<file path="src/rtl/pipeline_queue.sv">
// Elastic valid/ready pipeline register: DEPTH-entry circular queue of WIDTH-bit
// payloads with synchronous reset and flush that clear pointers and occupancy.
module pipeline_queue #(
  parameter int WIDTH = 64,
  parameter int DEPTH = 4
) (
  input  logic                       clk,
  input  logic                       rst,
  input  logic                       flush,
  input  logic                       in_valid,
  output logic                       in_ready,
  input  logic [WIDTH-1:0]           in_data,
  output logic                       out_valid,
  input  logic                       out_ready,
  output logic [WIDTH-1:0]           out_data,
  output logic [$clog2(DEPTH+1)-1:0] count
);
  localparam int AW = $clog2(DEPTH);
  localparam int CW = $clog2(DEPTH+1);
  localparam logic [CW-1:0] FULL = CW'(DEPTH);

  logic [DEPTH-1:0][WIDTH-1:0] r_mem;
  logic [AW-1:0]               r_rd_ptr, r_wr_ptr;
  logic [CW-1:0]               r_count;
  logic                        w_push, w_pop, w_clear;

  // Handshake flags come only from registered occupancy, so out_ready never
  // reaches in_ready combinationally.
  assign in_ready  = (r_count != FULL);
  assign out_valid = (r_count != '0);
  assign out_data  = r_mem[r_rd_ptr];
  assign count     = r_count;

  assign w_clear = rst | flush;
  assign w_push  = in_valid & in_ready & ~w_clear;
  assign w_pop   = out_valid & out_ready & ~w_clear;

  always_ff @(posedge clk) begin
    if (w_clear) begin
      r_rd_ptr <= '0;
      r_wr_ptr <= '0;
      r_count  <= '0;
    end else begin
      if (w_push) r_wr_ptr <= r_wr_ptr + AW'(1);
      if (w_pop)  r_rd_ptr <= r_rd_ptr + AW'(1);
      case ({w_push, w_pop})
        2'b10:   r_count <= r_count + CW'(1);
        2'b01:   r_count <= r_count - CW'(1);
        default: r_count <= r_count;
      endcase
    end
  end

  // Payload storage is not reset; only occupancy decides what is visible.
  always_ff @(posedge clk) begin
    if (w_push) r_mem[r_wr_ptr] <= in_data;
  end
endmodule
</file>
<file path="config.mk">
export PLATFORM = asap7
export DESIGN_NAME = pipeline_queue
export DESIGN_NICKNAME = d
export VERILOG_FILES = /design/src/rtl/pipeline_queue.sv
export SDC_FILE = /design/constraint.sdc
export NUM_CORES = 1
export LEC_CHECK = 0
export ABC_CLOCK_PERIOD_IN_PS = 1010
export BUFFER_PORTS_ARGS = -buffer_cell BUFx2_ASAP7_75t_R
export CORE_UTILIZATION = 35
export CORNER = WC
export CTS_BUF_LIST = BUFx2_ASAP7_75t_R
export CTS_CLUSTER_DIAMETER = 15
export CTS_CLUSTER_SIZE = 40
export DETAILED_ROUTE_END_ITERATION = 8
export PLACE_DENSITY = 0.56
export SLEW_MARGIN = 15
export SYNTH_ARGS = -nofsm -noshare
export SYNTH_HDL_FRONTEND = slang
export SYNTH_SLANG_ARGS = --single-unit
</file>
<file path="constraint.sdc">
# times in ps, capacitances in fF
create_clock -name clk -period 1010 [get_ports clk]
set_clock_uncertainty 15 [all_clocks]
set_input_delay 101 -clock clk [delete_from_list [all_inputs] [get_ports clk]]
set_output_delay 101 -clock clk [all_outputs]
set_load 1 [all_outputs]
</file>
==> After elaboration in Yosys (flattened, before gate mapping) <==
Cells that the tools add are included.
{ "word_totals": {"register_bits": 263, "in_bits": 69, "output_inout_bits": 69, "elab_cells": 32} }
{ "classes": {"addsub": 4, "order_cmp": 3, "eq_ne": 3, "muxes": 6, "bitwise": 6, "reduce_logical": 3} }
{ "op_table": {"columns": ["operator", "count"], "rows": [
  ["bitwise mux 256 bit", 1],
  ["binary-select mux 64 bit (select 2 bit)", 1],
  ["demux 64 bit (select 2 bit)", 1],
  ["two-way mux 64 bit", 2],
  ["less-than comparator 2 x 3 -> 1 bit, second input constant", 2],
  ["case mux 3 bit (2 select lines)", 1],
  ["adder 2 x 1 -> 2 bit, second input constant", 2],
  ["AND 1 bit", 4],
  ["adder 3 x 1 -> 3 bit, second input constant", 1],
  ["inequality test 3 bit, second input constant", 1],
  ["nonzero test 3 bit", 1],
  ["subtractor 3 x 1 -> 3 bit, second input constant", 1],
  ["equality test 2 x 1 -> 1 bit, second input constant", 1],
  ["equality test 2 bit, second input constant", 1],
  [">= comparator 2 x 1 -> 1 bit, second input constant", 1],
  ["nonzero test 2 bit", 1],
  ["logical AND 1 bit", 1],
  ["NOT 1 bit", 1],
  ["bitwise OR 1 bit", 1]
]} }

==> Longest topological paths before layout <==
Gate-level depths: netlist of run 1.
{ "logic_depth": {"word_depth": 5, "ltp_mapped": 7, "ltp_nobuf": 4} }

==> Least setup slack after synthesis of run 1 <==
Ideal clock, no wire load.
{ "synth_path": {"path_type": "register to output", "from": "reg r_rd_ptr[0]", "to": "out out_data[46]", "arrival_ps": 309.7, "t_required_ps": 894.0, "path_slack_ps": 584.3, "path_stages_with_launch": 7, "path_buffers": 3, "path_cell_list": "DFFHQNx1 BUFx2 BUFx3 BUFx2 NAND2x1 OA211x2 AO21x1"} }
{ "synth_via": {"elab_chain_cells": 2} }
{ "synth_rtl": {"columns": ["item", "line", "text"], "rows": [
  ["start: declaration", "23", "logic [AW-1:0] r_rd_ptr, r_wr_ptr;"],
  ["start signal: assignment", "45", "if (w_pop) r_rd_ptr <= r_rd_ptr + AW'(1);"],
  ["binary-select mux 64 bit (select 2 bit)", "31", "assign out_data = r_mem[r_rd_ptr];"],
  ["two-way mux 64 bit (implied by the code)", "31", null],
  ["end: declaration", "15", "output logic [WIDTH-1:0] out_data,"]
]} }
No other way between the ends. The select of a mux whose other input is x is not followed.

==> Worst setup path in the final report of run 1 <==
{ "layout_path": {"from": "reg r_rd_ptr[1]", "to": "out out_data[27]"} }
The elaborated chain is that of the path after synthesis.

==> metrics, run 1 <==
most frequent cell on the critical path=BUFx2; Place WS=slightly below 400 ps; All-Layer GR Usage=8.42%; power after layout=~500 uW; Syn Inst Count=between 1000 and 1500; Netlist cell types=27; CP required=about 890 ps; dominant cell by count in the synthesized netlist=DFFHQNx1; iteration-0 DRC count of the detailed router=a little under 200; clock tree from TritonCTS=done; number of gates resized after cts=0; maximum frequency from static timing analysis=approximately 1200 MHz; number of storage elements in the synthesis netlist=roughly 260; post-synth top area share=between 40% and 50%; ys flop type=DFFHQNx1; n_diodes=0; CP Max Fanout=52; type of the most critical hold path=in2reg; worst stage delay on the critical path=198 ps; horizontal die dimension=24.9 um; clock slew seen by the registers of the worst setup and hold paths=between 150 and 200 ps; floorplan row count=84; first-pass GRT wire length=approximately 7000 um; standard cell area after detailed placement=~190 sq um; largest cells by area after synthesis=DFFHQNx1 (42%), AO21x1 (12%), AOI21x1 (8.2%); Setup TNS Final=0 ps; number of placed I/O pins=around 140; max_slew headroom=between 20% and 30%; vias in the first global route=~13000; deepest clock path buffer count=3; Avg Synthesized Cell Area=between 0.1 and 0.15 sq um; final design instance area without fill=around 210 sq um; effective utilization at floorplan=35.4%; total of max-cap violations=0; count of warnings emitted by yosys=1; count of pins over their slew limit=0; pin count of the biggest net entering global routing=86; GRT overflow=0; M2 wire length=1810 um; highest routing layer actually used=M5; cells along the critical path=INVx3, BUFx2, AO21x1, BUFx2; Final Wtd Congestion=~0.52; DR WL M4=roughly 350 um; unrepaired setup endpoints after global routing=no; clock buffer count from CTS=10; H-tree Lvls=1; half-perimeter wire length after detailed placement=between 2000 and 3000 um; layout overhead on the synthesized area=16.4%; leakage power total=around 2700 nW; via count of the routed design=approximately 14000; Power per Cell Area=between 2000 and 2500 nW/um^2; library cell used as clock root buffer=BUFx2; leading post-synthesis cells by instance count=DFFHQNx1 (263), AO21x1 (253), INVx1 (136), AOI21x1 (129), NAND2x1 (129); Worst Path Arrival=727 ps; endpoints failing hold=0; routed len/inst=~2.3 um; share of final-layout standard cells stronger than drive strength 1=between 40% and 50%; kind of critical path=reg2out; Tcrit/Tclk final=a little over four fifths; Post-Syn Nets=1478; final antenna-violating net count=0; endpoints failing setup=0; Vert. Die Dim=around 25 um; element type at the critical path end=primary output; fraction of registers with async set or reset after synthesis=0%; DRC violation count after routing=0; later-pin clock latency in the skew report=181 ps; fin worst setup slack=between 150 and 200 ps; total wirelength of the detailed-routed design=between 4000 and 5000 um; detailed-route vias per instance=roughly 7.3; die area=621 sq um; I/O Buffers=between 100 and 150; IR drop worst, VDD=0.00104 V; combined area of all synthesized cells=around 180 sq um; sequential cell area fraction in the yosys report=41.7%; CORE AREA=~520 sq um; final-stage net count=approximately 1900; library cell with the largest summed area after synthesis=DFFHQNx1; DR WL M3=around 2200 um; minimum period implied by the final worst setup slack=approximately 840 ps; kind of launch point of the worst setup path=register; first-pass iteration count of the detailed router=4; status=finished clean; slowest CP cell=DFFHQNx2; actual transition at the worst max-transition pin=around 250 ps; number of clock sinks seen by CTS=roughly 260
stage by stage:
stage | cells | utilization (%) | hold WS, ps
global route | 1968 | 41.3 | -0.00638
CTS | 1935 | 40.7 | -78.9
global placement | 1595 | 35.9 | 81.3
finish | 1968 | 41.3 | 17.6
floorplan | 1409 | - | 79.2
detailed placement | 1595 | 35.9 | 81.1
repair_timing:
item	in CTS	in global routing
setup buffers	0	0
hold buffers	324	31
endpoints found under the hold margin	263	22
logic make-up after synthesis:
logic type             count (synthesis)  synth area share, %
AO/OA/AOI/OAI                        588                 32.3
XOR/XNOR                               2                0.182
buffers and inverters                277                 11.4
flip-flops                           263                 41.7
AND/OR/NAND/NOR                      279                 14.5
sequential cells by signal, summed over array words and instances (netlist names):
register and cells:
r_rd_ptr 2, count 3, r_mem 256, r_wr_ptr 2
where the power goes:
group / internal (mW) / switching, mW / leakage [nW]
sequential: 0.282 / 0.0129 / 759
combinational: 0.0702 / 0.0441 / 1910
clock: 0.0130 / 0.0726 / 17.2
total: 0.365 / 0.130 / 2680
layout by cell type (no fill, tap or decap), types with 2 or more instances in the layout:
| cell | count |
|---|---|
| BUFx3 | 4 |
| AND4x1 | 128 |
| OAI21x1 | 2 |
| BUFx5 | 6 |
| OA211x2 | 64 |
| OA21x2 | 67 |
| INVx3 | 2 |
| AND2x4 | 3 |
| AO21x2 | 69 |
| AND2x2 | 5 |
| AND3x1 | 6 |
| INVx2 | 2 |
| NAND2x1 | 129 |
| AOI21x1 | 129 |
| INVx1 | 133 |
| BUFx2 | 514 |
| DFFHQNx3 | 2 |
| DFFHQNx1 | 260 |
| BUFx6f | 2 |
| OR3x1 | 5 |
| AO21x1 | 253 |
| INVx4 | 2 |
| AOI211x1 | 2 |
metal layers:
metal,up-vias,global-route usage (%)
M1,5650,-
M2,7829,20.0
M3,708,17.9
M4,84,1.48
M5,0,1.14
M6,0,0
M7,-,0
worst paths after layout:
| check | start | slack (ps) | to | cells after the start |
|---|---|---|---|---|
| setup reg to reg | count[0] | 358 | r_mem[242] | 8 |
| setup / recovery | r_rd_ptr[1] | 167 | out_data[27] | 4 |
| hold / removal | in_data[4] | 18 | r_mem[132] | 6 |
| hold reg to reg | r_mem[248] | 80 | r_mem[248] | 2 |
layout make-up:
class / instances / area, sq um
repair buffers: 515 / 38.6
well taps: 168 / 4.90
clock buffers: 13 / 0.948
clock inverters: 3 / 0.467
multi-input cells: 869 / 86.4
inverters: 137 / 6.14
flip-flops and latches: 263 / 76.8
fillers: 2629 / 305
critical path: cells and delay by family, from the launching register on:
kind,cells,cell delay (ps)
AO/OA/AOI/OAI,1,44
buffers and inverters,3,290
flip-flops,1,198
(Power assumes the default switching activity.)
==> run 2: changes to the inputs <==
- ABC_CLOCK_PERIOD_IN_PS: 1010 -> 795
- clock period: 1010 -> 795 ps (I/O delays scaled with it)
==> metrics, run 2 (same netlist as run 1, synthesis figures left out) <==
status=finished clean; Worst Hold Launch=in_data[27]; layout overhead on the synthesized area=18.7%; standard cell area after detailed placement=187 sq um (+0.55%); power share of the clock group=17.1% (about the same); half-perimeter wire length after detailed placement=2510 um (-0.13%); I/O Buffers=137 (unchanged); IR drop worst, VDD=0.00123 V (+19%); total net switching power=165 uW (+27%); All-Layer GR Usage=8.54% (+0.13 points); worst reg2reg path endpoint=r_mem[67]; share of final-layout standard cells stronger than drive strength 1=43.4% (+1.8 points); cell depth of the worst flop-to-flop path=6 (-2); family with the most delay on the worst path=flip-flops; Reg with most FFs=r_mem; cells along the critical path=BUFx6f, NAND2x1, OA211x2, AO21x1, BUFx2; effective utilization at floorplan=35.4% (unchanged); kind of critical path=reg2out; sequential power share=59.0% (-0.4 points); iteration-0 DRC count of the detailed router=243 (+24%); FILL cells=2627 (-0.076%); endpoints failing setup=0 (unchanged); Final Wtd Congestion=0.525 (+0.42%); count of pins over their slew limit=0 (unchanged); Worst Path Arrival=655 ps (-72 ps); worst reg2reg path startpoint=count[0]; maximum frequency from static timing analysis=roughly 1300 MHz; CP required=701 ps (-194 ps); CP Max Fanout=58 (+12%); number of clock sinks seen by CTS=263 (unchanged); final antenna-violating net count=0 (unchanged); max_slew headroom=20.3% (-1.3 points); die area=621 sq um (unchanged); endpoints failing hold=0 (unchanged); horizontal die dimension=24.9 um (unchanged); total wirelength of the detailed-routed design=4540 um (+1.4%); Setup TNS Final=0 ps (unchanged); first-pass GRT wire length=6940 um (+1.0%); element type at the critical path end=primary output; total of max-cap violations=0 (unchanged); CORE AREA=519 sq um (unchanged); Vert. Die Dim=24.9 um (unchanged); leakage power total=2730 nW (+1.8%); commonest cells after routing, fill and taps aside=BUFx2 (568), DFFHQNx1 (260), AO21x1 (253); combinational power share=23.9% (+0.5 points); DRC violation count after routing=0 (unchanged); clock tree from TritonCTS=done; switching power as a share of total power=25.9% (-0.12 points); n_diodes=0 (unchanged); unrepaired setup endpoints after global routing=no; later-pin clock latency in the skew report=181 ps (about the same); library cell used as clock root buffer=BUFx2; via count of the routed design=14600 (+2.1%); final-stage net count=1924 (+3.2%); deepest clock path buffer count=3 (unchanged); clock slew seen by the registers of the worst setup and hold paths=197 ps (about the same); routed len/inst=2.24 um (-1.5%); slowest CP cell=DFFHQNx3; pin count of the biggest net entering global routing=70 (-19%); final design instance area without fill=218 sq um (+1.9%); number of placed I/O pins=138 (unchanged); kind of launch point of the worst setup path=register; actual transition at the worst max-transition pin=255 ps (+4.09 ps); count of buffer and inverter cells on the critical path=2 (-1); Power per Cell Area=2910 nW/um^2 (+25%); type of the most critical hold path=in2reg; worst stage delay on the critical path=194 ps (-4 ps); GRT overflow=0 (unchanged); flip-flop count of the largest register after layout=256 (unchanged); minimum period implied by the final worst setup slack=between 700 and 800 ps; H-tree Lvls=1 (unchanged); end of the worst hold path=r_mem[27]; Crit. Startpoint=r_rd_ptr[0]; vias in the first global route=13200 (-0.0075%); count of cells along the worst hold path=7 (+1); FF-to-FF setup slack=183 ps (-175 ps); commonest non-fill, non-tap cell in the layout=BUFx2; detailed-route vias per instance=7.19 (-0.85%); first-pass iteration count of the detailed router=4 (unchanged); floorplan row count=84 (unchanged); cell-internal power=468 uW (+28%); Tcrit/Tclk final=between 90% and 100%; clock buffer count from CTS=10 (unchanged)
[run 2: changes by cell type in the layout (fill, tap and decap cells not counted)]
cell	delta
BUFx6f	+7
BUFx16f	-1
CKINVDCx8	+1
INVx2	-2
INVx6	+1
BUFx24	-1
BUFx2	+54
CKINVDCx10	-1
[run 2: cell type report]
| class | count | area [sq um] | area share, % |
|---|---|---|---|
| clock buffer | 13 | 0.948 | 0.434 |
| clock inverter | 2 | 0.437 | 0.200 |
| inverter | 137 | 6.14 | 2.81 |
| multi-input combinational | 869 | 86.4 | 39.6 |
| sequential | 263 | 76.8 | 35.1 |
| tap | 168 | 4.90 | 2.24 |
| timing repair buffer | 574 | 42.8 | 19.6 |
[run 2: worst max-delay path by stage]
stage | depth (start not counted) | end | slack [ps]
floorplan | 6 | out_data[46] | 391
finish | 5 | out_data[43] | 45
global placement | 5 | out_data[30] | 245
detailed placement | 5 | out_data[34] | 242
CTS | 5 | out_data[34] | 7
global route | 5 | out_data[43] | 9
[run 2: worst reg2reg max path, stage delays in order (launching register included)]
cell      delay [ps]
DFFHQNx1         146
AND2x4            53
AOI211x1          35
BUFx6f            65
BUFx2            160
AND4x1            75
AO21x2            27
[run 2: repair_timing]
action / CTS / global route
gates resized for setup: 0 / 0
hold buffers: 326 / 81
setup buffers: 0 / 1
endpoints found under the setup margin: 0 / 49
hold endpoints to repair: 263 / 64
[run 2: metal layers]
| layer | wire length (um) | vias to the layer above | part of all wire, % | global-route usage [%] |
|---|---|---|---|---|
| M1 | - | 5766 | - | - |
| M4 | 276 | 79 | 6.1 | 1.23 |
| M6 | 0 | 0 | 0 | 0 |
| M2 | 1860 | 8076 | 41 | 20.1 |
| M5 | 92 | 0 | 2.0 | 1.28 |
| M3 | 2310 | 645 | 51 | 18.6 |
| M7 | 0 | - | 0 | 0 |
[run 2: power by group through the flow]
| stage | Sequential (mW) | Combinational [mW] | Clock [mW] |
|---|---|---|---|
| 3_5_place_dp | 0.376 | 0.122 | 0 |
| 2_1_floorplan | 0.374 | 0.0945 | 0 |
| 4_1_cts | 0.375 | 0.147 | 0.111 |
| 5_1_grt | 0.379 | 0.161 | 0.118 |
| 3_3_place_gp | 0.376 | 0.121 | 0 |
| 6_report | 0.375 | 0.152 | 0.109 |
[run 2: stage by stage]
step / hold WS, ps / std cells / utilization, % / setup WS (ps) / power [mW]
floorplan: 77.2 / 1409 / - / 391 / 0.469
detailed placement: 81.2 / 1603 / 36.1 / 242 / 0.498
CTS: -109 / 1944 / 40.9 / 6.94 / 0.633
global placement: 81.2 / 1603 / 36.1 / 245 / 0.497
global route: 1.54 / 2026 / 42.1 / 8.50 / 0.658
finish: 22.2 / 2026 / 42.1 / 45.5 / 0.636
==> run 3: changes to the inputs <==
- ABC_AREA: unset -> 1
==> metrics, run 3 <==
status=finished clean; GRT overflow=0 (unchanged); count of warnings emitted by yosys=1 (unchanged); Vert. Die Dim=24.4 um (-2.3%); total of max-cap violations=0 (unchanged); DR WL M4=164 um (-41%); combined area of all synthesized cells=175 sq um (-4.9%); count of pins over their slew limit=0 (unchanged); sequential cell area fraction in the yosys report=43.8% (+2.2 points); M2 wire length=1510 um (-19%); maximum frequency from static timing analysis=1390 MHz (+4.1%); detailed-route vias per instance=6.42 (-11%); unrepaired setup endpoints after global routing=no; routed len/inst=1.85 um (-18%); clock slew seen by the registers of the worst setup and hold paths=192 ps (-4 ps); deepest clock path buffer count=3 (unchanged); first-pass GRT wire length=5700 um (-18%); final antenna-violating net count=0 (unchanged); half-perimeter wire length after detailed placement=2250 um (-10%); CORE AREA=494 sq um (-4.9%); Power per Cell Area=2870 nW/um^2 (-1.3%); FF-to-FF setup slack=121 ps (-62 ps); type of the most critical hold path=in2reg; endpoints failing setup=0 (unchanged); DR WL M3=1880 um (-18%); vias in the first global route=11600 (-12%); cells along the critical path=INVx5, BUFx2, AO21x1, AO21x1, NAND2x1, BUFx2; Avg Synthesized Cell Area=0.140 sq um (+7.1%); count of buffer and inverter cells on the critical path=3 (+1); dominant cell by count in the synthesized netlist=NAND2x1; final-stage net count=1876 (-2.5%); commonest cells after routing, fill and taps aside=BUFx2 (634), NAND2x1 (316), DFFHQNx1 (261); All-Layer GR Usage=7.27% (-1.3 points); horizontal die dimension=24.4 um (-2.3%); Syn Inst Count=1251 (-11%); ys flop type=DFFHQNx1; iteration-0 DRC count of the detailed router=114 (-53%); CP Max Fanout=62 (+6.9%); leakage power total=2660 nW (-2.6%); pin count of the biggest net entering global routing=66 (-5.7%); share of final-layout standard cells stronger than drive strength 1=38.0% (-5.4 points); largest cells by area after synthesis=DFFHQNx1 (44%), OAI21x1 (17%), NAND2x1 (16%); max_slew headroom=21.9% (+1.6 points); Tcrit/Tclk final=90.6% (-3.7 points); leading post-synthesis cells by instance count=NAND2x1 (316), DFFHQNx1 (263), OAI21x1 (259), AO21x1 (256), BUFx2 (42); via count of the routed design=12700 (-13%); die area=593 sq um (-4.5%); Final Wtd Congestion=0.523 (-0.38%); first-pass iteration count of the detailed router=6 (+2); number of storage elements in the synthesis netlist=263 (unchanged); later-pin clock latency in the skew report=176 ps (-5 ps); kind of critical path=reg2out; element type at the critical path end=primary output; Netlist cell types=22 (-19%); minimum period implied by the final worst setup slack=720 ps (-29.5 ps); flip-flop count of the largest register after layout=256 (unchanged); kind of launch point of the worst setup path=register; library cell used as clock root buffer=BUFx2; Setup TNS Final=0 ps (unchanged); library cell with the largest summed area after synthesis=DFFHQNx1; area occupied by multi-input gates=86.3 sq um (-0.17%); floorplan row count=82 (-2.4%); post-synth top area share=43.8% (+2.2 points); family with the most delay on the worst path=buffers and inverters; number of placed I/O pins=138 (unchanged); FILL cells=2565 (-2.4%); layout overhead on the synthesized area=24.4%; I/O Buffers=137 (unchanged); H-tree Lvls=1 (unchanged); Post-Syn Nets=1320 (-11%); total wirelength of the detailed-routed design=3640 um (-20%); number of clock sinks seen by CTS=263 (unchanged); sequential cell area=76.7 sq um (about the same); clock buffer count from CTS=10 (unchanged); CP required=701 ps (about the same); fraction of registers with async set or reset after synthesis=0% (unchanged); effective utilization at floorplan=35.4% (about the same); commonest non-fill, non-tap cell in the layout=BUFx2; n_diodes=0 (unchanged); endpoints failing hold=0 (unchanged); worst stage delay on the critical path=166 ps (-28 ps); IR drop worst, VDD=0.00124 V (+0.76%); clock tree from TritonCTS=done; actual transition at the worst max-transition pin=250 ps (-5.11 ps); Final Core Density=44.1% (+2.0 points); Worst Path Arrival=626 ps (-30 ps); slowest CP cell=DFFHQNx3; Reg with most FFs=r_mem; DRC violation count after routing=0 (unchanged)
[run 3: path summary, 6_finish.rpt]
check / cells after the start / from / to
max reg2reg: 10 / count[1] / r_mem[102]
min reg2reg: 1 / r_mem[137] / r_mem[137]
max: 6 / r_rd_ptr[1] / out_data[45]
min: 8 / in_valid / r_wr_ptr[0]
[run 3: what timing repair did]
action                                 CTS  global route
gates resized for setup                  1             0
hold buffers                           302           170
setup buffers                            1             1
endpoints found under the hold margin  263            99
setup endpoints to repair               39            36
pin swaps                                0             0
[run 3: per-stage QoR]
step           std cells  hold slack (ps)  setup slack, ps  power [mW]  cell area, sq um
2_1_floorplan       1251             57.5              384       0.457               175
3_3_place_gp        1485             59.4              189       0.493               182
3_5_place_dp        1485             60.3              195       0.493               182
4_1_cts             1802             -108             11.5       0.620               205
5_1_grt             1973             6.02             30.1       0.650               218
6_report            1973             28.4             75.0       0.625               218
[run 3: final cells by class]
class | count | share of cell area [%]
flip-flops and latches | 263 | 35.3
clock inverters | 3 | 0.208
clock buffers | 11 | 0.369
repair buffers | 644 | 22.0
well taps | 164 | 2.20
inverters | 11 | 0.261
multi-input cells | 877 | 39.6
[run 3: power by group]
group | switching [mW] | internal, mW | total, mW
sequential | 0.0221 | 0.367 | 0.390
clock | 0.0897 | 0.0144 | 0.104
combinational | 0.0515 | 0.0777 | 0.131
[run 3: cells by family (layout without fill, tap and decap cells)]
kind of cell              count (synthesis)  in the layout  synth area share, %
AOI/OAI and AO/OA                       520            520                 30.4
and+or+nand+nor                         356            356                 18.8
DFF                                     263            263                 43.8
buffers and inverters                   111            669                 6.84
xor gates and xnor gates                  1              1               0.0917
[run 3: tightest hold or removal path, delay by kind of cell]
family,cells,cell delay (ps)
AND/OR/NAND/NOR,4,92
buffers and inverters,4,98
[run 3: layer usage]
metal  vias up  track usage, %  share of wire, %
M1        5286               -                 -
M3         314            15.5                52
M7           -               0                 0
M6           0               0                 0
M4          81            1.39               4.5
M5           0            1.30               2.6
M2        6988            16.9                41
